==> config.mk <==
export PLATFORM = asap7
export DESIGN_NAME = mips_prog_encoder
export DESIGN_NICKNAME = d
export VERILOG_FILES = /design/src/rtl/mips_prog_encoder.sv
export SDC_FILE = /design/constraint.sdc
export NUM_CORES = 1
export LEC_CHECK = 0
export BUFFER_PORTS_ARGS = -buffer_cell BUFx3_ASAP7_75t_R
export CAP_MARGIN = 20
export CORE_ASPECT_RATIO = 0.5
export CORE_UTILIZATION = 35
export CORNER = WC
export DETAILED_ROUTE_END_ITERATION = 6
export PLACE_DENSITY = 0.66
export SYNTH_ARGS = -nofsm -noshare
export SYNTH_HDL_FRONTEND = slang
export SYNTH_SLANG_ARGS = --single-unit
export TNS_END_PERCENT = 10
==> constraint.sdc <==
# times in ps, capacitances in fF
create_clock -name clk -period 417 [get_ports clk]
set_input_delay 20.85 -clock clk [delete_from_list [all_inputs] [get_ports clk]]
set_output_delay 20.85 -clock clk [all_outputs]
set_load 1 [all_outputs]
==> src/rtl/mips_prog_encoder.sv <==
// Sequential MIPS instruction encoder and program loader: accepts symbolic
// descriptors over valid/ready and writes encoded words into instruction memory.
//
// state | meaning
// ------+---------------------------------------------------------------
// IDLE  | waiting for start; base address latched on start
// RUN   | in_ready high; a descriptor is encoded and captured on handshake
// WR    | one-cycle im_we with the captured address/word
// DONE  | one-cycle done pulse, then back to IDLE
module mips_prog_encoder #(
  parameter int ADDR_W = 7
) (
  input  logic              clk,
  input  logic              rstn,
  input  logic              start,
  input  logic [ADDR_W-1:0] base_addr,
  input  logic              in_valid,
  output logic              in_ready,
  input  logic [4:0]        in_kind,
  input  logic [4:0]        in_rs,
  input  logic [4:0]        in_rt,
  input  logic [4:0]        in_rd,
  input  logic [4:0]        in_shamt,
  input  logic [15:0]       in_imm,
  input  logic [25:0]       in_target,
  input  logic              in_last,
  output logic              im_we,
  output logic [ADDR_W-1:0] im_addr,
  output logic [31:0]       im_wdata,
  output logic              done,
  output logic              err,
  output logic              ovf,
  output logic [ADDR_W:0]   word_cnt
);

  typedef enum logic [1:0] {
    ST_IDLE = 2'd0,
    ST_RUN  = 2'd1,
    ST_WR   = 2'd2,
    ST_DONE = 2'd3
  } state_t;

  localparam logic [4:0] K_SLL  = 5'd8;
  localparam logic [4:0] K_SRL  = 5'd10;
  localparam logic [4:0] K_JR   = 5'd13;
  localparam logic [4:0] K_JALR = 5'd14;
  localparam logic [4:0] K_LUI  = 5'd20;
  localparam logic [4:0] K_J    = 5'd24;

  localparam logic [ADDR_W-1:0] ADDR_ONE = {{(ADDR_W-1){1'b0}}, 1'b1};
  localparam logic [ADDR_W-1:0] ADDR_MAX = '1;
  localparam logic [ADDR_W:0]   CNT_ONE  = {{ADDR_W{1'b0}}, 1'b1};

  state_t state_q, state_d;

  logic [ADDR_W-1:0] addr_cnt_q;
  logic [ADDR_W-1:0] im_addr_q;
  logic [31:0]       im_wdata_q;
  logic              last_q;
  logic              err_q;
  logic              ovf_q;
  logic [ADDR_W:0]   word_cnt_q;

  // Encoder: kind decode and field forcing
  logic        is_rtype;
  logic        is_jtype;
  logic        kind_legal;
  logic [5:0]  funct;
  logic [5:0]  opcode;
  logic [4:0]  rs_f;
  logic [4:0]  rt_f;
  logic [4:0]  rd_f;
  logic [4:0]  sh_f;
  logic [31:0] enc_word;

  always_comb begin
    is_rtype   = 1'b0;
    is_jtype   = 1'b0;
    kind_legal = 1'b1;
    funct      = 6'h00;
    opcode     = 6'h00;
    case (in_kind)
      5'd0:  begin is_rtype = 1'b1; funct = 6'h20; end
      5'd1:  begin is_rtype = 1'b1; funct = 6'h22; end
      5'd2:  begin is_rtype = 1'b1; funct = 6'h24; end
      5'd3:  begin is_rtype = 1'b1; funct = 6'h25; end
      5'd4:  begin is_rtype = 1'b1; funct = 6'h2A; end
      5'd5:  begin is_rtype = 1'b1; funct = 6'h2B; end
      5'd6:  begin is_rtype = 1'b1; funct = 6'h21; end
      5'd7:  begin is_rtype = 1'b1; funct = 6'h23; end
      5'd8:  begin is_rtype = 1'b1; funct = 6'h00; end
      5'd9:  begin is_rtype = 1'b1; funct = 6'h27; end
      5'd10: begin is_rtype = 1'b1; funct = 6'h02; end
      5'd11: begin is_rtype = 1'b1; funct = 6'h04; end
      5'd12: begin is_rtype = 1'b1; funct = 6'h06; end
      5'd13: begin is_rtype = 1'b1; funct = 6'h08; end
      5'd14: begin is_rtype = 1'b1; funct = 6'h09; end
      5'd15: opcode = 6'h08;
      5'd16: opcode = 6'h0D;
      5'd17: opcode = 6'h23;
      5'd18: opcode = 6'h2B;
      5'd19: opcode = 6'h04;
      5'd20: opcode = 6'h0F;
      5'd21: opcode = 6'h0A;
      5'd22: opcode = 6'h05;
      5'd23: opcode = 6'h0C;
      5'd24: begin is_jtype = 1'b1; opcode = 6'h02; end
      default: kind_legal = 1'b0;
    endcase
  end

  always_comb begin
    rs_f = in_rs;
    rt_f = in_rt;
    rd_f = in_rd;
    sh_f = in_shamt;
    if (is_rtype && in_kind != K_SLL && in_kind != K_SRL) sh_f = 5'd0;
    if (in_kind == K_SLL || in_kind == K_SRL || in_kind == K_LUI) rs_f = 5'd0;
    if (in_kind == K_JR) begin
      rt_f = 5'd0;
      rd_f = 5'd0;
    end
    if (in_kind == K_JALR) rt_f = 5'd0;
  end

  always_comb begin
    if (is_jtype)
      enc_word = {opcode, in_target};
    else if (is_rtype)
      enc_word = {6'b000000, rs_f, rt_f, rd_f, sh_f, funct};
    else
      enc_word = {opcode, rs_f, rt_f, in_imm};
  end

  wire accept   = (state_q == ST_RUN) && in_valid;
  wire wr_ovf   = (im_addr_q == ADDR_MAX);
  wire unused_k = (in_kind == K_J);

  always_comb begin
    state_d = state_q;
    case (state_q)
      ST_IDLE: if (start) state_d = ST_RUN;
      ST_RUN: begin
        if (accept) begin
          if (kind_legal)   state_d = ST_WR;
          else if (in_last) state_d = ST_DONE;
        end
      end
      ST_WR: begin
        if (last_q || wr_ovf) state_d = ST_DONE;
        else                  state_d = ST_RUN;
      end
      ST_DONE: state_d = ST_IDLE;
      default: state_d = ST_IDLE;
    endcase
  end

  always_ff @(posedge clk or negedge rstn) begin
    if (!rstn) state_q <= ST_IDLE;
    else       state_q <= state_d;
  end

  always_ff @(posedge clk or negedge rstn) begin
    if (!rstn) begin
      addr_cnt_q <= '0;
      im_addr_q  <= '0;
      im_wdata_q <= '0;
      last_q     <= 1'b0;
      err_q      <= 1'b0;
      ovf_q      <= 1'b0;
      word_cnt_q <= '0;
    end else begin
      case (state_q)
        ST_IDLE: begin
          if (start) begin
            addr_cnt_q <= base_addr;
            err_q      <= 1'b0;
            ovf_q      <= 1'b0;
            word_cnt_q <= '0;
          end
        end
        ST_RUN: begin
          if (accept) begin
            if (kind_legal) begin
              im_addr_q  <= addr_cnt_q;
              im_wdata_q <= enc_word;
              last_q     <= in_last;
            end else begin
              err_q <= 1'b1;
            end
          end
        end
        ST_WR: begin
          addr_cnt_q <= addr_cnt_q + ADDR_ONE;
          word_cnt_q <= word_cnt_q + CNT_ONE;
          // overflow only counts when the session still wanted more words
          if (!last_q && wr_ovf) ovf_q <= 1'b1;
        end
        default: ;
      endcase
    end
  end

  assign in_ready = (state_q == ST_RUN);
  assign im_we    = (state_q == ST_WR);
  assign done     = (state_q == ST_DONE);
  assign im_addr  = im_addr_q;
  assign im_wdata = im_wdata_q;
  assign err      = err_q;
  assign ovf      = ovf_q;
  assign word_cnt = word_cnt_q;

endmodule
==> flow_metrics.py, run 1 <==
metrics = {
    "run_status": {
        "outcome": "finished clean",
    },
    "setup_path": {
        "path_cells": "BUFx2 > NAND2x2 > BUFx2 > INVx3 > BUFx3",
        "cp_common_cell": "BUFx2",
        "rrSetupSlack_ps": 19,
        "cp-end-kind": "output pin",
        "cpMaxStageDelayCell": "DFFASRHQNx1",
        "crit_fanout": 8,
        "crit_type": "reg2out",
        "max_stage_delay_ps": 96,
        "arrival_ps": 378,
        "cp-start-kind": "register",
        "worst_ep_required_time_ps": 396,
    },
    "floorplan": {
        "start_util_pct": 35.8,
        "die_width_um": 19.1,
        "die_h_um": 10.5,
        "die_area_um2": 201,
        "rows": 31,
        "coreArea_um2": 143,
        "top_level_ports": 131,
    },
    "cts": {
        "clkLatencyLatePin_ps": 89,
        "cts_tree": "done",
        "cts_sinks": 58,
        "cts_buffers": 9,
        "clock-root-buffer": "BUFx4",
        "clk_path_buf_depth": 2,
        "cts.clk_slew.worst_paths_ps": 31,
        "htree_num_levels": 3,
    },
    "routing": {
        "route.m4.wl_um": 111,
        "num_vias": 4560,
        "ant_nets": 0,
        "m3_length_um": 603,
        "drc": 0,
        "m2_length_um": 463,
        "dr.pass1.iters": 4,
        "drt_iter0_drc": 97,
        "detail_route.wl_per_cell_um": 1.89,
        "vias_per_cell": 6.69,
        "routed_wl_um": 1290,
    },
    "timing": {
        "post-route-period-util_pct": 95.6,
        "hold_violations": 0,
        "final.min_clock_period_ps": 399,
        "final_max_slew_viol_count": 0,
        "max_slew_margin_pct": 33.4,
        "worstMarginPinSlew_ps": 213,
        "fmax_mhz": 2510,
        "tns_ps": 0,
        "rsz0062_at_grt": "no",
        "finalClockSkew_ps": 5.24,
        "finalSetupViolations": 0,
    },
    "placement": {
        "place.gp.congestion": 0.572,
        "io_buffer_count": 129,
        "dp_hpwl_um": 954,
        "placed_cell_area_um2": 65.8,
    },
    "logic_synthesis": {
        "synth_area_leader_cell": "DFFASRHQNx1",
        "netlist_instances": 365,
        "synth_compound_area_share_pct": 29.0,
        "ys_ff_latch": 58,
        "syn_avg_cell_area_um2": 0.140,
        "synthDistinctLibCells": 39,
        "synth_most_common_cell": "INVx1",
        "synth.yosys.seq_area_share_pct": 43.0,
        "synth-main-ff-cell": "DFFASRHQNx1",
        "ys_warn_count": 1,
        "synth_xor_area_share_pct": 1.25,
        "synthAdderAreaFrac_pct": 0,
        "synth_area_um2": 51.1,
        "async_flop_share_pct": 100,
        "yosysTopAreaCellShare_pct": 43.0,
        "synthSimpleGateAreaFrac_pct": 16.2,
        "synth_common_cells": "INVx1, DFFASRHQNx1, OA21x2",
        "synth_comb_area_leader": "compound AO/OA/AOI/OAI gates",
        "synthTopCellsByArea": "DFFASRHQNx1, OA21x2, AO221x1",
    },
    "worst_hold_path": {
        "min_path_type": "in2reg",
    },
    "power_and_ir_drop": {
        "power_leakage_nw": 778,
        "p_per_area_mw_per_mm2": 9370,
        "vdd_drop_max_mv": 2.14,
    },
    "finish": {
        "antenna_cells": 0,
        "fin_util_pct": 50.3,
        "area_growth_pct": 40.4,
        "drive_gt1_share_pct": 50.2,
        "fin_nets": 694,
        "fin_area_um2": 71.8,
    },
    "global_routing": {
        "grtUsageTotal_pct": 7.81,
        "overflow": 0,
        "grt_pass1_wl_um": 2040,
        "grt_max_degree": 34,
        "grt_pass1_vias": 4369,
    },
    "run": {
        "max-cap-violations": 0,
    },
}
-- metal layers --
layer  vias to the layer above  global-route usage [%]  share of wire (%)
M1                        1722                       -                  -
M2                        2418                    16.5                 36
M3                         297                    15.1                 47
M4                         123                    2.95                8.6
M5                           0                    3.84                8.7
M6                           0                       0                  0
M7                           -                       0                  0
-- cell usage in the layout (no fill, tap or decap), types with 2 or more instances in the layout --
cell and n:
INVx3 2, BUFx4 9, BUFx8 2, OA22x2 3
OA211x2 13, AO221x1 22, NAND2x1 15, AND2x4 2
OR2x2 3, XOR2x2 3, AO32x1 6, OR3x1 10
OAI21x1 8, OR4x1 8, AO21x1 31, INVx1 59
BUFx3 132, AO222x2 2, DFFASRHQNx1 58, AOI21x1 2
NAND2x2 2, NOR2x1 6, BUFx6f 3, AND4x1 6
OAI22x1 2, AOI22x1 2, TIEHIx1 58, AND2x2 17
BUFx2 72, OA21x2 33, INVx4 2, AO21x2 5
AND3x1 12
-- worst max-delay path: cells and delay by family, from the launching register on --
family                 cells  cell delay [ps]
AND/OR/NAND/NOR            1               24
buffers and inverters      4              167
flip-flops                 1               96
-- registers in the layout, indices dropped and copies added, names as in the netlist --
name        cells
last_q          1
ovf             1
state_q         2
word_cnt        8
err             1
im_wdata       31
im_addr         7
addr_cnt_q      7
-- what timing repair did --
action                                  CTS  global route
endpoints found under the setup margin    1             1
hold endpoints to repair                 57             6
hold buffers                             50             6
gates resized for setup                   1             1
setup buffers                             0             1
-- final timing paths --
kind	from	endpoint	cells past startpoint
worst max-delay path	state_q[0]	im_we	5
worst min-delay path	in_target[9]	im_wdata[9]	3
worst max register to register	state_q[1]	im_wdata[25]	7
worst min register to register	word_cnt[2]	word_cnt[2]	1
max in group asynchronous	rstn	im_wdata[20]	5
min in group asynchronous	rstn	word_cnt[1]	5
-- power breakdown --
part | internal (mW) | switching, mW | total [mW] | leakage [nW]
registers | 0.203 | 0.0261 | 0.229 | 137
logic | 0.189 | 0.150 | 0.339 | 610
clock network | 0.0551 | 0.0487 | 0.104 | 30.5
-- stage by stage --
step                      instances  hold WS [ps]  total power [mW]  worst slack (ps)
after global placement          609          51.8             0.556              44.3
after floorplan                 422         -7.40             0.450              12.1
after detailed placement        609          51.8             0.557              41.1
final                           682          3.75             0.672              18.5
after CTS                       675         0.277             0.674              8.42
after global routing            682         0.117             0.698             0.198
-- layout make-up --
class / count / area [um2]
Tap cell: 62 / 1.81
Multi-Input combinational cell: 220 / 23.8
Clock buffer: 13 / 1.55
Tie cell: 59 / 2.58
Sequential cell: 58 / 22.0
Clock inverter: 3 / 0.248
Fill cell: 766 / 71.0
Inverter: 61 / 2.71
Timing Repair Buffer: 206 / 17.2
-- kinds of logic (layout without fill, tap and decap cells) --
logic type,after synthesis,in the layout
compound gates,131,131
xor+xnor,4,4
buf+inv,85,283
flops,58,58
other cells,2,59
simple gates,85,85
No activity file was read; power rests on OpenSTA's default activity.
==> run 2, diff against run 1 <==
==> constraint.sdc (replaced) <==
# times in ps, capacitances in fF
create_clock -name clk -period 417 [get_ports clk]
set_input_delay 20.85 -clock clk [delete_from_list [all_inputs] [get_ports clk]]
set_output_delay 20.85 -clock clk [all_outputs]
set_load 10 [all_outputs]
==> run 2 against run 1 <==
Net effect:
- hold slack better by 3.5 ps
- register-to-register slack worse by 8 ps
- non-clock buffer count up 4
- clock power rose by 9%
- global-route usage grew 0.24 points
- via count grew 0.55%
- count of clock-buffer cells in the layout is 1 higher
- first-iteration DRC count increased by 25%
- combinational power increased by 51%
- wire length up 1.6%
- sequential power about the same
- critical path type is now reg2reg
- critical endpoint is now addr_cnt_q[5]
==> flow_metrics.py, run 2 (synthesis results as in run 1) <==
metrics = {
    "run": {
        "max-cap-violations": 0,
    },
    "placement": {
        "dp_hpwl_um": 958,
        "place.gp.congestion": 0.546,
        "io_buffer_count": 129,
    },
    "timing": {
        "final.min_clock_period_ps": 406,
        "post-route-period-util_pct": 97.4,
        "worstMarginPinSlew_ps": 162,
        "finalSetupViolations": 0,
        "hold_violations": 0,
        "final_max_slew_viol_count": 0,
        "fmax_mhz": 2460,
        "tns_ps": 0,
        "max_slew_margin_pct": 49.4,
        "finalClockSkew_ps": 5.37,
    },
    "setup_path": {
        "rrSetupSlack_ps": 11,
        "timing.rr.end": "addr_cnt_q[5]",
        "crit_type": "reg2reg",
        "worstRegToRegCells": 8,
        "max_stage_delay_ps": 103,
        "arrival_ps": 469,
        "cp-start-kind": "register",
        "path_cells": "BUFx3 > INVx2 > NAND2x2 > OR3x1 > BUFx2 > AND3x1 > AOI21x1 > BUFx2",
        "crit_family": "buffers and inverters",
        "cp_common_cell": "BUFx2",
        "worst_ep_required_time_ps": 480,
        "cp-end-kind": "register",
        "cpMaxStageDelayCell": "DFFASRHQNx1",
        "crit_buf_inv": 4,
        "crit_fanout": 7,
        "reg2reg_from": "state_q[1]",
    },
    "global_routing": {
        "grt_pass1_wl_um": 2070,
        "gr-usage-m3_pct": 15.8,
        "use_m2_pct": 16.9,
        "busiest_layer": "M2",
        "use_m4_pct": 2.66,
        "overflow": 0,
        "grt_pass1_vias": 4425,
        "grtUsageTotal_pct": 8.05,
        "grt_max_degree": 35,
    },
    "run_status": {
        "outcome": "finished clean",
    },
    "floorplan": {
        "start_util_pct": 35.8,
        "die_h_um": 10.5,
        "top_level_ports": 131,
        "die_area_um2": 201,
        "rows": 31,
        "die_width_um": 19.1,
        "coreArea_um2": 143,
    },
    "cts": {
        "clk_path_buf_depth": 2,
        "clkLatencyLatePin_ps": 90,
        "cts_setup_buffers": 0,
        "clock-root-buffer": "BUFx4",
        "cts_buffers": 9,
        "cts.clk_slew.worst_paths_ps": 34,
        "cts_tree": "done",
        "htree_num_levels": 3,
        "cts_sinks": 58,
    },
    "routing": {
        "ant_nets": 0,
        "dr.pass1.iters": 4,
        "route.m4.wl_um": 107,
        "drt_iter0_drc": 121,
        "drc": 0,
        "routed_wl_um": 1310,
        "m3_length_um": 615,
        "detail_route.wl_per_cell_um": 1.91,
        "m2_length_um": 472,
        "vias_per_cell": 6.68,
        "num_vias": 4585,
    },
    "power_and_ir_drop": {
        "power.total_uw": 854,
        "vdd_drop_max_mv": 2.99,
        "p_per_area_mw_per_mm2": 11800,
        "power_leakage_nw": 783,
    },
    "finish": {
        "fin_util_pct": 50.5,
        "layout_commonest_cell": "BUFx3",
        "fin_nets": 698,
        "final_cell_mix": "BUFx3, BUFx2, INVx1, DFFASRHQNx1, TIEHIx1",
        "area_growth_pct": 41.1,
        "drive_gt1_share_pct": 50.6,
        "antenna_cells": 0,
        "largest_register_ff_count": 31,
    },
    "worst_hold_path": {
        "min_path_type": "in2async",
    },
}
-- run 2: worst max-delay path by stage --
stage	start	endpoint	slack, ps	cells after the start
after global routing	state_q[1]	addr_cnt_q[5]	-2	8
after CTS	state_q[1]	im_we	1	5
after global placement	state_q[0]	im_wdata[3]	31	5
after detailed placement	in_kind[2]	im_wdata[15]	26	7
after floorplan	state_q[0]	im_addr[5]	7	7
final	state_q[1]	addr_cnt_q[5]	11	8
-- run 2: report_power, final --
part	switching (mW)	internal (mW)
clock	0.0491	0.0637
combinational	0.319	0.192
sequential	0.0259	0.203
-- run 2: layer usage --
metal | share of wire (%) | vias to the layer above
M6 | 0 | 0
M1 | - | 1730
M3 | 47 | 289
M2 | 36 | 2445
M5 | 8.6 | 0
M4 | 8.2 | 121
M7 | 0 | -
-- run 2: layout make-up --
type,instances,area [um2]
clock buffer,14,1.78
clock inverter,2,0.175
fill,769,70.7
inverter,61,2.73
multi-input combinational,220,23.8
sequential,58,22.0
tap,62,1.81
tie,59,2.58
timing repair buffer,210,17.4
-- run 2: repair_timing --
item / 4_1_cts / 5_1_grt
hold buffers: 49 / 12
resized for setup: 1 / 3
cloned: 0 / 0
endpoints found under the hold margin: 50 / 11
setup endpoints to repair: 1 / 3
pin swaps: 0 / 0
-- run 2: worst reg2reg max path: stages, from the launching register on --
cell,delay [ps]
DFFASRHQNx1,103
BUFx3,49
INVx2,25
NAND2x2,29
OR3x1,54
BUFx2,41
AND3x1,32
AOI21x1,19
BUFx2,29
-- run 2: per-stage QoR --
stage	cell area, um2	setup WS (ps)	cells	hold WS [ps]
6_report	72.2	10.9	686	7.24
2_1_floorplan	53.7	6.66	422	-7.40
5_1_grt	72.2	-1.59	686	3.47
4_1_cts	71.2	0.980	674	0.188
3_3_place_gp	65.7	31.4	609	42.0
3_5_place_dp	65.7	25.6	609	41.9
==> run 3, diff against run 2 <==
--- a/config.mk
+++ b/config.mk
@@ -8,10 +8,11 @@
 export BUFFER_PORTS_ARGS = -buffer_cell BUFx3_ASAP7_75t_R
 export CAP_MARGIN = 20
 export CORE_ASPECT_RATIO = 0.5
-export CORE_UTILIZATION = 35
+export CORE_UTILIZATION = 47
 export CORNER = WC
+export CTS_CLUSTER_SIZE = 40
 export DETAILED_ROUTE_END_ITERATION = 6
-export PLACE_DENSITY = 0.66
+export PLACE_DENSITY = 0.81
 export SYNTH_ARGS = -nofsm -noshare
 export SYNTH_HDL_FRONTEND = slang
 export SYNTH_SLANG_ARGS = --single-unit
==> run 3 against run 2 <==
Net effect:
- wire length decreased by 4.0%
- core utilization increased by 17 points
- sequential share of layout area is essentially flat
- combinational power about the same
==> flow_metrics.py, run 3 (synthesis results as in run 1) <==
metrics = {
    "worst_hold_path": {
        "min_path_type": "in2reg",
    },
    "setup_path": {
        "cp-end-kind": "register",
        "cp-start-kind": "register",
        "arrival_ps": 469,
        "crit_fanout": 31,
        "worst_ep_required_time_ps": 478,
        "crit_type": "reg2reg",
    },
    "finish": {
        "antenna_cells": 0,
        "area_growth_pct": 41.0,
        "final_cell_mix": "BUFx3, BUFx2, INVx1, DFFASRHQNx1, TIEHIx1",
        "seq_area_um2": 22.0,
        "fin_nets": 702,
        "layout_commonest_cell": "BUFx3",
        "fin_area_um2": 72.1,
        "multiInputGateArea_um2": 23.8,
        "largest_register_ff_count": 31,
        "drive_gt1_share_pct": 51.0,
        "filler_cell_count": 570,
    },
    "power_and_ir_drop": {
        "power_leakage_nw": 785,
        "p_per_area_mw_per_mm2": 11800,
        "vdd_drop_max_mv": 3.94,
        "power.total_uw": 851,
    },
    "global_routing": {
        "overflow": 0,
        "grtUsageTotal_pct": 10.0,
        "grt_pass1_vias": 4473,
        "grt_pass1_wl_um": 2020,
        "grt_max_degree": 32,
    },
    "floorplan": {
        "die_h_um": 9.38,
        "rows": 27,
        "die_area_um2": 157,
        "coreArea_um2": 107,
        "start_util_pct": 47.8,
        "top_level_ports": 131,
        "die_width_um": 16.8,
    },
    "timing": {
        "fmax_mhz": 2450,
        "tns_ps": 0,
        "hold_violations": 0,
        "rsz0062_at_grt": "no",
        "finalClockSkew_ps": 6.07,
        "worstMarginPinSlew_ps": 175,
        "max_slew_margin_pct": 45.3,
        "final.min_clock_period_ps": 409,
        "final_max_slew_viol_count": 0,
        "finalSetupViolations": 0,
        "timing.hold.ws_ps": 7.68,
        "post-route-period-util_pct": 98.0,
    },
    "placement": {
        "placed_cell_area_um2": 65.4,
        "dp_hpwl_um": 914,
        "io_buffer_count": 129,
        "place.gp.congestion": 0.592,
    },
    "cts": {
        "clk_path_buf_depth": 2,
        "cts_buffers": 9,
        "htree_num_levels": 3,
        "clock-root-buffer": "BUFx4",
        "cts_sinks": 58,
        "clkLatencyLatePin_ps": 90,
        "cts_tree": "done",
        "cts.clk_slew.worst_paths_ps": 32,
    },
    "routing": {
        "routed_wl_um": 1260,
        "num_vias": 4581,
        "drt_iter0_drc": 141,
        "vias_per_cell": 6.72,
        "detail_route.wl_per_cell_um": 1.84,
        "drc": 0,
        "ant_nets": 0,
        "dr.pass1.iters": 4,
    },
    "run": {
        "max-cap-violations": 0,
    },
    "run_status": {
        "outcome": "finished clean",
    },
}
run 3: final timing paths:
path / start / end / slack, ps / cells past startpoint
max in group asynchronous: rstn / im_addr[1] / 250 / 5
min: start / addr_cnt_q[1] / 8 / 4
max reg2reg: state_q[0] / im_wdata[3] / 8 / 6
min in group asynchronous: rstn / im_wdata[18] / 14 / 4
max: state_q[0] / im_wdata[3] / 8 / 6
min reg2reg: word_cnt[2] / word_cnt[2] / 89 / 1
run 3: through the flow:
stage	setup slack [ps]	utilization [%]	instances
2_1_floorplan	6.66	-	422
3_5_place_dp	25.4	61.1	601
4_1_cts	5.39	66.8	675
6_report	8.37	67.4	682
5_1_grt	0.634	67.4	682
3_3_place_gp	32.9	61.1	601
run 3: final cells by class:
| cell class | instances | share of cell area, % |
|---|---|---|
| Clock inverter | 3 | 0.323 |
| Sequential cell | 58 | 30.5 |
| Tap cell | 54 | 2.18 |
| Clock buffer | 13 | 2.28 |
| Multi-Input combinational cell | 220 | 32.9 |
| Tie cell | 59 | 3.58 |
| Inverter | 61 | 3.76 |
| Timing Repair Buffer | 214 | 24.4 |
run 3: worst max-delay path: stages, from the launching register on:
cell         delay [ps]
DFFASRHQNx1          96
BUFx2                40
INVx2                20
AND2x4               38
AND3x4               81
BUFx3                61
OA22x2               41
run 3: repair_timing:
action,in CTS,in global routing
setup buffers,2,0
hold buffers,56,7
endpoints found under the hold margin,81,6
setup endpoints to repair,1,8
resized for setup,3,3
run 3: per-layer routing:
| layer | wire length, um | up-vias | GRT usage, % |
|---|---|---|---|
| M1 | - | 1738 | - |
| M2 | 411 | 2397 | 20.3 |
| M3 | 617 | 326 | 20.2 |
| M4 | 122 | 120 | 3.55 |
| M5 | 106 | 0 | 5.07 |
| M6 | 0 | 0 | 0 |
| M7 | 0 | - | 0 |
run 3: report_power, final:
group	total [mW]	internal [mW]	switching (mW)	leakage, nW
sequential	0.229	0.203	0.0260	137
clock	0.108	0.0594	0.0487	32.5
combinational	0.514	0.195	0.319	615
